## config.mk

```make
export PLATFORM = ihp-sg13g2
export DESIGN_NAME = sprite_scheduler
export DESIGN_NICKNAME = d
export VERILOG_FILES = /design/src/rtl/sprite_pkg.sv /design/src/rtl/sprite_hit_test.sv /design/src/rtl/sprite_scheduler.sv
export SDC_FILE = /design/constraint.sdc
export NUM_CORES = 1
export LEC_CHECK = 0
export ABC_CLOCK_PERIOD_IN_PS = 1400
export BUFFER_PORTS_ARGS = -buffer_cell sg13g2_buf_2
export CORE_ASPECT_RATIO = 0.7
export CORE_MARGIN = 17
export CORE_UTILIZATION = 59
export CTS_CLUSTER_SIZE = 6
export DETAILED_ROUTE_END_ITERATION = 8
export HOLD_SLACK_MARGIN = 0.12
export PLACE_DENSITY = 0.92
export SKIP_LAST_GASP = 1
export SYNTH_ARGS = -nofsm -noshare
export SYNTH_HDL_FRONTEND = slang
export SYNTH_SLANG_ARGS = --single-unit
```

## constraint.sdc

```tcl
create_clock -name clk -period 1.4 [get_ports clk]
set_input_delay 0.21 -clock clk [delete_from_list [all_inputs] [get_ports clk]]
set_output_delay 0.21 -clock clk [all_outputs]
set_load 0.02 [all_outputs]
```

## src/rtl/sprite_pkg.sv

```systemverilog
// Shared sprite geometry and position-record types for the sprite scheduler.
package sprite_pkg;

  localparam int unsigned SCREEN_W = 640;
  localparam int unsigned SCREEN_H = 480;
  localparam int unsigned SW       = 32;
  localparam int unsigned SH       = 32;
  localparam int unsigned CW       = 10;

  typedef logic [CW-1:0] coord_t;

  typedef struct packed {
    coord_t x;
    coord_t y;
    logic   en;
  } sprite_pos_t;

endpackage

```

## src/rtl/sprite_hit_test.sv

```systemverilog
// Combinational per-sprite hit test plus pixel offsets within the sprite.
module sprite_hit_test
  import sprite_pkg::*;
#(
  parameter int unsigned DXW = 5,
  parameter int unsigned DYW = 5
) (
  input  coord_t           pixel_x_i,
  input  coord_t           pixel_y_i,
  input  logic             video_on_i,
  input  sprite_pos_t      pos_i,
  output logic             hit_c,
  output logic [DXW-1:0]   dx_c,
  output logic [DYW-1:0]   dy_c
);

  // One extra bit keeps x+SW / y+SH from wrapping, so edge sprites clip.
  logic [CW:0] px, py, x0, y0, x1, y1;

  assign px = {1'b0, pixel_x_i};
  assign py = {1'b0, pixel_y_i};
  assign x0 = {1'b0, pos_i.x};
  assign y0 = {1'b0, pos_i.y};
  assign x1 = x0 + (CW+1)'(SW);
  assign y1 = y0 + (CW+1)'(SH);

  assign hit_c = pos_i.en && video_on_i &&
                 (px >= x0) && (px < x1) &&
                 (py >= y0) && (py < y1);

  assign dx_c = DXW'(pixel_x_i - pos_i.x);
  assign dy_c = DYW'(pixel_y_i - pos_i.y);

endmodule

```

## src/rtl/sprite_scheduler.sv

```systemverilog
// Double-buffered sprite positions and a 3-stage hit/priority/select pipeline
// driving the shared sprite ROM address and the colour mux select.
module sprite_scheduler
  import sprite_pkg::*;
#(
  parameter  int unsigned M  = 2,
  localparam int unsigned B  = $clog2(M),
  localparam int unsigned AW = $clog2(SW*SH)
) (
  input  logic          clk,
  input  logic          rst_n,
  input  coord_t        pixel_x,
  input  coord_t        pixel_y,
  input  logic          video_on,
  input  logic          frame_start,
  input  logic          wr_valid,
  output logic          wr_ready,
  input  logic [B-1:0]  wr_idx,
  input  coord_t        wr_x,
  input  coord_t        wr_y,
  input  logic          wr_en,
  output logic [AW-1:0] rom_addr,
  output logic [B-1:0]  sel,
  output logic          sprite_hit
);

  localparam int unsigned XW = $clog2(SW);
  localparam int unsigned YW = $clog2(SH);

  sprite_pos_t shadow_q [M];
  sprite_pos_t shadow_d [M];
  sprite_pos_t active_q [M];
  sprite_pos_t active_d [M];

  logic [M-1:0]  hit_c;
  logic [XW-1:0] dx_c [M];
  logic [YW-1:0] dy_c [M];

  logic [M-1:0]  hit1_q, hit1_d;
  logic [XW-1:0] dx1_q [M];
  logic [XW-1:0] dx1_d [M];
  logic [YW-1:0] dy1_q [M];
  logic [YW-1:0] dy1_d [M];

  logic          hit2_q, hit2_d;
  logic [B-1:0]  win2_q, win2_d;
  logic [AW-1:0] rom_addr_q, rom_addr_d;
  logic [B-1:0]  sel_q, sel_d;
  logic          sprite_hit_q, sprite_hit_d;

  logic          any_c;
  logic [B-1:0]  win_c;

  // Writes are refused only during the commit cycle so shadow is stable.
  assign wr_ready = ~frame_start;

  for (genvar g = 0; g < M; g++) begin : g_hit
    sprite_hit_test #(
      .DXW (XW),
      .DYW (YW)
    ) u_hit (
      .pixel_x_i  (pixel_x),
      .pixel_y_i  (pixel_y),
      .video_on_i (video_on),
      .pos_i      (active_q[g]),
      .hit_c      (hit_c[g]),
      .dx_c       (dx_c[g]),
      .dy_c       (dy_c[g])
    );
  end

  // Fixed priority: scanning downward leaves the lowest hitting index.
  always_comb begin
    any_c = 1'b0;
    win_c = '0;
    for (int i = int'(M) - 1; i >= 0; i--) begin
      if (hit1_q[i]) begin
        any_c = 1'b1;
        win_c = B'(i);
      end
    end
  end

  always_comb begin
    shadow_d     = shadow_q;
    active_d     = active_q;
    hit1_d       = hit_c;
    dx1_d        = dx_c;
    dy1_d        = dy_c;
    hit2_d       = any_c;
    win2_d       = win_c;
    rom_addr_d   = '0;
    sel_d        = sel_q;
    sprite_hit_d = hit2_q;

    if (wr_valid && wr_ready) begin
      for (int i = 0; i < int'(M); i++) begin
        if (wr_idx == B'(i)) begin
          shadow_d[i] = '{x: wr_x, y: wr_y, en: wr_en};
        end
      end
    end

    if (frame_start) begin
      active_d = shadow_q;
    end

    if (any_c) begin
      rom_addr_d = AW'({dy1_q[win_c], dx1_q[win_c]});
    end

    if (hit2_q) begin
      sel_d = win2_q;
    end
  end

  always_ff @(posedge clk or negedge rst_n) begin
    if (!rst_n) begin
      for (int i = 0; i < int'(M); i++) begin
        shadow_q[i] <= '0;
        active_q[i] <= '0;
        dx1_q[i]    <= '0;
        dy1_q[i]    <= '0;
      end
      hit1_q       <= '0;
      hit2_q       <= 1'b0;
      win2_q       <= '0;
      rom_addr_q   <= '0;
      sel_q        <= '0;
      sprite_hit_q <= 1'b0;
    end else begin
      shadow_q     <= shadow_d;
      active_q     <= active_d;
      hit1_q       <= hit1_d;
      dx1_q        <= dx1_d;
      dy1_q        <= dy1_d;
      hit2_q       <= hit2_d;
      win2_q       <= win2_d;
      rom_addr_q   <= rom_addr_d;
      sel_q        <= sel_d;
      sprite_hit_q <= sprite_hit_d;
    end
  end

  assign rom_addr   = rom_addr_q;
  assign sel        = sel_q;
  assign sprite_hit = sprite_hit_q;

endmodule

```

==> impl_metrics.yaml, run 1 <==
run_status:
  status: "complete, but fails checks"
  failed_checks: "max-fanout violations"
timing:
  rsz0062_at_grt: "no"
  tightest_slew_ns: 0.280
  setup_viol: 0
  hold_viol_final: 0
  fin_tns_setup_ns: 0
  slew_headroom: 0.888
  skew_ns: 0.00815
  period_needed_ns: 1.34
  drv_fanout: 1
  fin_crit_sh: 0.960
  hold_ws_ns: 0.139
  fmax_mhz: 744
  slew_viol_final: 0
yosys:
  yosys-top-cells-count: "dfrbpq_1, mux2_1, o21ai_1"
  yosysMostFrequentCell: "dfrbpq_1"
  synth_comb_area_leader: "simple AND/OR/NAND/NOR gates"
  muxShareOfSynthArea: 0.128
  synth_area_leaders: "dfrbpq_1, mux2_1, o21ai_1"
  syn_area_um2: 10900
  synth_compound_area_frac: 0.0881
  yosys.area_share.simple: 0.145
  synth_xor_area_frac: 0.0452
  synth_top_area_frac: 0.539
  synth_top_area_cell: "dfrbpq_1"
  ys_warn_count: 1
  syn-instance-count: 565
  ys_types: 34
  synth_ff_type: "dfrbpq_1"
  synth_nets: 612
  synth.avg_cell_area_um2: 19.3
  ys_ff_latch: 120
  ys_seq_area_frac: 0.539
grt:
  grt_pass1_vias: 4733
  grt_max_degree: 17
  grtUsageTotal: 0.0987
  antenna_found_initial: 0
  grt_overflow: 0
  grt_first_pass_wirelength_um: 32900
layout:
  syn2layout_area_growth_pct: 23.2
  drive_above_1_share: 0.179
  fin_util: 0.756
  antenna_cells: 0
  seqCellArea_um2: 5880
  multiInputGateArea_um2: 4430
  nFillCells: 671
  finalNetCount: 766
critical_path:
  slowest_delay_ns: 0.37
  crit_type: "input pin to flip-flop"
  ff2ff_path_depth: 7
  startpoint: "pixel_y[0]"
  arrival_ns: 1.57
  cp-end-kind: "flip-flop"
  r2r-start: "active_q[22]$_DFFE_PN0P_"
  path_max_fanout: 4
  worst_ep_required_time_ns: 1.62
  reg2reg_slack_ns: 0.12
  worstPathCellList: "dlygate4sd3_1, buf_2, nor2b_1, a21oi_1, a21oi_2, a21oi_2, o21ai_1, a221oi_1, nor4_2"
  startpoint_type: "input pin"
  r2r-end: "hit1_q[0]$_DFF_PN0_"
  crit_top_cell: "a21oi_2"
  cp_slowest_cell: "dlygate4sd3_1"
routing:
  dr.pass1.iters: 4
  drt_iter0_drc: 359
  wl_um: 20800
  avgRoutedWirePerCell_um: 28.7
  via_count: 4765
  remaining_drc_errors: 0
  final_antenna_net_count: 0
  via_per_inst: 6.57
clocking:
  clk_latency_ns: 0.37
  clk_pin_slew_worst_paths_ns: 0.02
  cts.path.max_buffers: 3
  cts_buffers: 49
  cts_resized: 0
  root_buffer: "buf_8"
  htreeDepth: 5
  cts_tree: "built"
  cts.sinks: 120
min_path:
  hp-start: "pixel_y[3]"
  min_path_cells: 4
  whs_endpoint: "dy1_q[8]$_DFF_PN0_"
  min_path_type: "input pin to flip-flop"
placed_design:
  gp_congestion: 0.496
  dp_hpwl_um: 14100
  port_buffers: 59
power_and_ir_drop:
  power_leakage_nw: 398
  fin_total_pwr_mw: 12.1
  power.density_nw_per_um2: 902
  vdd_ir_drop_max_v: 0.00845
die:
  ioPinCount: 60
  die_y_um: 148
  core_area_um2: 17800
  start_util: 0.613
  die_w_um: 197
  n_tap_cell: 0
  die-area_um2: 29000
  rows: 29
run:
  max_cap_viol_count: 0
-- report_power, final --
part           switching (mW)  internal (mW)
clock network            1.36           3.40
registers               0.360           5.58
logic                   0.680          0.758
-- cell type report --
| cell class | instances | area share |
|---|---|---|
| clock buffers | 49 | 0.112 |
| clock inverters | 8 | 0.00324 |
| repair buffers | 138 | 0.106 |
| flip-flops and latches | 120 | 0.437 |
| multi-input cells | 379 | 0.329 |
| inverters | 31 | 0.0125 |
-- per-stage QoR --
| step | setup slack, ns | instances | instance area [µm²] |
|---|---|---|---|
| after detailed placement | 0.0849 | 635 | 11400 |
| after CTS | 0.0520 | 723 | 13400 |
| after global placement | 0.114 | 635 | 11400 |
| after global routing | 0.00366 | 725 | 13400 |
| final | 0.0565 | 725 | 13400 |
| after floorplan | 0.274 | 565 | 10900 |
-- kinds of logic (layout without fill, tap and decap cells) --
group                  Yosys count  count (layout)
AND/OR/NAND/NOR                175             175
flip-flops                     120             120
AO/OA/AOI/OAI                   93              93
multiplexers                    77              77
buffers and inverters           66             226
XOR/XNOR                        34              34
-- routing by layer --
metal / up-vias / part of all wire / wire (µm) / GRT usage
Metal3: 251 / 0.42 / 8650 / 0.144
Metal5: - / 0.0011 / 23 / 0
Metal1: 2345 / - / - / -
Metal2: 2159 / 0.52 / 10800 / 0.262
Metal4: 10 / 0.064 / 1330 / 0.00513
-- registers in the layout (all words and copies together), names as in the netlist --
name and cells:
hit2_q 1, sel 1, dy1_q 10, active_q 42
shadow_q 42, rom_addr 10, dx1_q 10, sprite_hit 1
hit1_q 2, win2_q 1
-- worst max-delay path, delay by kind of cell --
| kind | cells | cell delay (ns) |
|---|---|---|
| compound gates | 5 | 0.65 |
| buf+inv | 2 | 0.47 |
| simple gates | 2 | 0.25 |
-- placed cells by master, fill, tap and decap left out, types with 8 or more instances in the layout --
| cell | netlist | layout |
|---|---|---|
| nor3_1 | 14 | 14 |
| buf_2 | 13 | 64 |
| nand3_1 | 10 | 10 |
| buf_8 | 5 | 34 |
| mux2_1 | 77 | 77 |
| dlygate4sd3_1 | 0 | 31 |
| o21ai_1 | 40 | 40 |
| a221oi_1 | 10 | 10 |
| nor2b_1 | 30 | 30 |
| nor2_1 | 26 | 26 |
| buf_16 | 1 | 16 |
| xnor2_1 | 21 | 21 |
| dfrbpq_1 | 120 | 120 |
| inv_1 | 31 | 39 |
| nand2_1 | 31 | 31 |
| xor2_1 | 13 | 13 |
| a22oi_1 | 13 | 13 |
| nand2b_1 | 35 | 35 |
| a21oi_1 | 22 | 22 |
| buf_1 | 11 | 41 |
| nand4_1 | 8 | 8 |
-- worst max-delay path by stage --
stage | to | slack (ns) | cells past startpoint
final | hit1_q[0]$_DFF_PN0_ | 0.06 | 9
after global routing | hit1_q[1]$_DFF_PN0_ | 0.004 | 10
after CTS | hit1_q[1]$_DFF_PN0_ | 0.05 | 9
after detailed placement | hit1_q[0]$_DFF_PN0_ | 0.08 | 8
after global placement | hit1_q[1]$_DFF_PN0_ | 0.11 | 8
after floorplan | hit1_q[1]$_DFF_PN0_ | 0.27 | 8
-- timing repair --
item	4_1_cts	5_1_grt
endpoints found under the setup margin	0	1
setup buffers	0	2
hold buffers	31	0
hold endpoints to repair	57	0
Note: power is estimated with default switching activity, not from simulation.
==> run 2: changes to the inputs <==
--- a/config.mk
+++ b/config.mk
@@ -12,6 +12,7 @@
 export CORE_UTILIZATION = 59
 export CTS_CLUSTER_SIZE = 6
 export DETAILED_ROUTE_END_ITERATION = 8
+export GPL_TIMING_DRIVEN = 0
 export HOLD_SLACK_MARGIN = 0.12
 export PLACE_DENSITY = 0.92
 export SKIP_LAST_GASP = 1
==> impl_metrics.yaml, run 2 (synthesis results as in run 1) <==
layout:
  post-route-cell-area_um2: 13700
  drive_above_1_share: 0.191
  antenna_cells: 0
  finalNetCount: 784
  finalNonFillerCells: 743
  reg_top3: "active_q x42, shadow_q x42"
  layout_commonest_cell: "dfrbpq_1"
  syn2layout_area_growth_pct: 25.9
  layout_common_cells: "dfrbpq_1, mux2_1, buf_2, buf_1, o21ai_1"
run:
  max_cap_viol_count: 0
routing:
  avgRoutedWirePerCell_um: 29.6
  wl_um: 22000
  final_antenna_net_count: 0
  dr.pass1.iters: 5
  drt_iter0_drc: 499
  remaining_drc_errors: 0
  via_per_inst: 6.49
  via_count: 4823
timing:
  post-route-worst-setup-slack_ns: 0.0100
  skew_ns: 0.0146
  fin_crit_sh: 0.993
  tightest_slew_ns: 0.312
  period_needed_ns: 1.39
  drv_fanout: 1
  setup_viol: 0
  fmax_mhz: 719
  slew_headroom: 0.876
  hold_viol_final: 0
  slew_viol_final: 0
power_and_ir_drop:
  power_leakage_nw: 393
  fin_total_pwr_mw: 12.3
  vdd_ir_drop_max_v: 0.00837
  power.density_nw_per_um2: 892
min_path:
  hp-start: "pixel_y[7]"
  min_path_type: "input pin to flip-flop"
  min_path_cells: 4
  whs_endpoint: "hit1_q[1]$_DFF_PN0_"
critical_path:
  path_max_fanout: 4
  startpoint_type: "input pin"
  worst_ep_required_time_ns: 1.63
  cp-end-kind: "flip-flop"
  r2r-end: "hit1_q[0]$_DFF_PN0_"
  ff2ff_path_depth: 9
  crit_type: "input pin to flip-flop"
  arrival_ns: 1.62
  r2r-start: "active_q[39]$_DFFE_PN0P_"
  reg2reg_slack_ns: 0.03
die:
  rows: 29
  die_w_um: 197
  die-area_um2: 29000
  ioPinCount: 60
  n_tap_cell: 0
  die_y_um: 148
  start_util: 0.613
  core_area_um2: 17800
grt:
  antenna_found_initial: 0
  grtUsageTotal: 0.103
  grt_pass1_vias: 4957
  grt_max_degree: 17
  grt_overflow: 0
  grt_first_pass_wirelength_um: 34300
clocking:
  cts_tree: "built"
  clk_pin_slew_worst_paths_ns: 0.02
  cts.path.max_buffers: 3
  clk_latency_ns: 0.37
  root_buffer: "buf_8"
  cts_buffers: 49
  htreeDepth: 5
  cts.sinks: 120
run_status:
  failed_checks: "max-fanout violations"
  status: "complete, but fails checks"
placed_design:
  dp_slack_ns: -0.137
  dp_hpwl_um: 15600
  dpl-instance-area_um2: 11600
  gp_congestion: 0.534
  dpl.cell_count: 650
  port_buffers: 46
[run 2: cell types whose count changed in the layout (fill, tap and decap cells not counted), moves of 2 or more]
| cell | delta |
|---|---|
| buf_2 | -4 |
| buf_4 | +5 |
| nor2b_1 | -2 |
| nor2b_2 | +2 |
| buf_8 | +4 |
| buf_1 | +12 |
[run 2: how the worst max path moves through the flow]
stage                              from                  endpoint  slack, ns  depth (start not counted)
2_1_floorplan                pixel_y[1]       hit1_q[1]$_DFF_PN0_       0.27                          8
3_3_place_gp                      rst_n     rom_addr[0]$_DFF_PN0_      -0.42                          1
3_5_place_dp                frame_start  shadow_q[31]$_DFFE_PN0P_      -0.14                          6
4_1_cts        active_q[29]$_DFFE_PN0P_       hit1_q[0]$_DFF_PN0_      0.003                          9
5_1_grt        active_q[39]$_DFFE_PN0P_       hit1_q[0]$_DFF_PN0_      -0.03                          9
6_report                     pixel_y[0]       hit1_q[1]$_DFF_PN0_       0.01                          8
[run 2: what timing repair did]
| item | 4_1_cts | 5_1_grt |
|---|---|---|
| pin swaps | 1 | 8 |
| hold buffers | 31 | 0 |
| setup endpoints to repair | 1 | 2 |
| endpoints found under the hold margin | 57 | 0 |
| setup buffers | 1 | 5 |
| gates resized for setup | 1 | 9 |
[run 2: stage by stage]
stage	utilization	setup TNS (ns)	hold slack [ns]
after floorplan	-	0	0.200
after global placement	0.637	-47.29	0.205
after detailed placement	0.653	-3.02	0.212
after CTS	0.769	0	0.140
after global routing	0.773	-0.0359	0.151
final	0.773	0	0.149
[run 2: layout make-up]
| cell class | count | area [µm²] |
|---|---|---|
| plain buffers | 35 | 434 |
| clock buffers | 49 | 1500 |
| clock inverters | 8 | 43.5 |
| fillers | 641 | 4040 |
| inverters | 31 | 169 |
| multi-input cells | 379 | 4460 |
| flip-flops and latches | 120 | 5880 |
| repair buffers | 121 | 1250 |
[run 2: routing by layer]
| metal | track usage | wire (µm) | up-vias |
|---|---|---|---|
| Metal1 | - | - | 2379 |
| Metal2 | 0.258 | 11100 | 2224 |
| Metal3 | 0.161 | 9780 | 218 |
| Metal4 | 0.00497 | 1150 | 2 |
| Metal5 | 0 | 2 | - |
[run 2: power by group]
group          switching [mW]  internal [mW]
sequential              0.302           5.58
combinational           0.771          0.851
clock                    1.35           3.40
total                    2.42           9.83
[run 2: worst max-delay path, stage by stage]
cell           delay, ns
dlygate4sd3_1       0.44
nand2b_2            0.16
o21ai_1             0.19
a21o_2              0.18
a221oi_1            0.06
o21ai_1             0.15
a221oi_1            0.11
nor4_2              0.13
==> run 3: changes to the inputs <==
--- a/config.mk
+++ b/config.mk
@@ -8,13 +8,13 @@
 export ABC_CLOCK_PERIOD_IN_PS = 1400
 export BUFFER_PORTS_ARGS = -buffer_cell sg13g2_buf_2
 export CORE_ASPECT_RATIO = 0.7
-export CORE_MARGIN = 17
 export CORE_UTILIZATION = 59
 export CTS_CLUSTER_SIZE = 6
 export DETAILED_ROUTE_END_ITERATION = 8
 export GPL_TIMING_DRIVEN = 0
 export HOLD_SLACK_MARGIN = 0.12
 export PLACE_DENSITY = 0.92
+export RECOVER_POWER = 25
 export SKIP_LAST_GASP = 1
 export SYNTH_ARGS = -nofsm -noshare
 export SYNTH_HDL_FRONTEND = slang
==> impl_metrics.yaml, run 3 (synthesis results as in run 1) <==
run_status:
  status: "complete, but fails checks"
  failed_checks: "max-fanout violations"
power_and_ir_drop:
  power.density_nw_per_um2: 894
  power_leakage_nw: 388
  intPower_mw: 9.80
  fin_total_pwr_mw: 12.2
  power_frac_clock: 0.388
  seq_power_share: 0.482
  p_switching_mw: 2.39
  pwr-share-comb: 0.130
  switching_share: 0.196
  vdd_ir_drop_max_v: 0.00933
die:
  ioPinCount: 60
  core_area_um2: 17800
  die_y_um: 149
  start_util: 0.613
  die_w_um: 198
  die-area_um2: 29400
  n_tap_cell: 0
  rows: 29
timing:
  post-route-worst-setup-slack_ns: 0.0272
  rsz0062_at_grt: "yes"
  skew_ns: 0.00478
  hold_ws_ns: 0.145
  setup_viol: 0
  period_needed_ns: 1.37
  hold_viol_final: 0
  slew_headroom: 0.873
  slew_viol_final: 0
  fin_crit_sh: 0.981
  tightest_slew_ns: 0.320
  fmax_mhz: 728
  fin_tns_setup_ns: 0
  drv_fanout: 1
critical_path:
  ff2ff_path_depth: 9
  crit_type: "input pin to flip-flop"
  r2r-end: "hit1_q[0]$_DFF_PN0_"
  startpoint: "pixel_y[0]"
  path_max_fanout: 4
  endpoint: "hit1_q[0]$_DFF_PN0_"
  reg2reg_slack_ns: 0.09
  arrival_ns: 1.59
  cp-end-kind: "flip-flop"
  worst_ep_required_time_ns: 1.62
  startpoint_type: "input pin"
  r2r-start: "active_q[29]$_DFFE_PN0P_"
layout:
  finalNonFillerCells: 739
  reg_top3: "active_q x42, shadow_q x42"
  antenna_cells: 0
  drive_above_1_share: 0.188
  layout_commonest_cell: "dfrbpq_1"
  layout_common_cells: "dfrbpq_1, mux2_1, buf_2, buf_1, o21ai_1"
  nFillCells: 667
  fin_util: 0.767
  post-route-cell-area_um2: 13600
  syn2layout_area_growth_pct: 25.1
  finalNetCount: 780
clocking:
  clk_latency_ns: 0.37
  cts_tree: "built"
  htreeDepth: 5
  cts.path.max_buffers: 3
  root_buffer: "buf_8"
  cts.sinks: 120
  cts_buffers: 49
  clk_pin_slew_worst_paths_ns: 0.02
routing:
  via_per_inst: 6.48
  wl_um: 21800
  remaining_drc_errors: 0
  via_count: 4786
  final_antenna_net_count: 0
  drt_iter0_drc: 458
  avgRoutedWirePerCell_um: 29.5
  dr.pass1.iters: 4
placed_design:
  dp_slack_ns: -0.120
  dp_hpwl_um: 16200
  gp_congestion: 0.527
  dpl-instance-area_um2: 11600
  port_buffers: 46
  dpl.cell_count: 651
run:
  max_cap_viol_count: 0
min_path:
  min_path_cells: 4
  min_path_type: "input pin to flip-flop"
grt:
  antenna_found_initial: 0
  grt_pass1_vias: 4956
  grtUsageTotal: 0.103
  grt_overflow: 0
  grt_max_degree: 17
  grt_first_pass_wirelength_um: 34300
-- run 3: repair_timing --
item / CTS / global route
endpoints found under the hold margin: 55 / 0
resized for setup: 1 / 9
endpoints found under the setup margin: 1 / 2
setup buffers: 2 / 2
hold buffers: 28 / 0
pin swaps: 1 / 12
-- run 3: area by class of cell --
cell class              count  area (µm²)  area share
plain buffers              34         386      0.0283
clock buffers              49        1500       0.110
clock inverters             8        43.5     0.00319
inverters                  31         169      0.0124
multi-input cells         379        4450       0.326
flip-flops and latches    120        5880       0.431
repair buffers            118        1210      0.0889
-- run 3: worst max-delay path, cell delays in order --
cell and delay (ns):
dlygate4sd3_1 0.36, buf_2 0.10, nor2b_1 0.14, a21oi_2 0.12, a21oi_2 0.11, a21oi_2 0.13, o21ai_1 0.15, a221oi_1 0.12
nor4_2 0.14
-- run 3: worst min-delay path by stage --
stage                     startpoint                   end  slack, ns
floorplan           hit2_q$_DFF_PN0_  sprite_hit$_DFF_PN0_       0.20
global placement    hit2_q$_DFF_PN0_  sprite_hit$_DFF_PN0_       0.20
detailed placement  hit2_q$_DFF_PN0_  sprite_hit$_DFF_PN0_       0.21
CTS                       pixel_y[3]    dy1_q[8]$_DFF_PN0_       0.12
global route              pixel_y[3]    dy1_q[8]$_DFF_PN0_       0.14
finish                    pixel_y[3]    dy1_q[8]$_DFF_PN0_       0.14
-- run 3: power groups by stage --
| stage | sequential, mW | clock (mW) | combinational (mW) |
|---|---|---|---|
| 2_1_floorplan | 5.81 | 0 | 1.12 |
| 3_3_place_gp | 5.87 | 0 | 1.35 |
| 3_5_place_dp | 5.90 | 0 | 1.49 |
| 4_1_cts | 5.87 | 4.76 | 1.57 |
| 5_1_grt | 5.93 | 4.95 | 1.73 |
| 6_report | 5.88 | 4.73 | 1.59 |
-- run 3: layer usage --
layer   share of wire  wire length (µm)  global-route usage
Metal4          0.048              1050             0.00540
Metal2           0.51             11000               0.253
Metal5         0.0046               100            0.000715
Metal3           0.44              9630               0.163
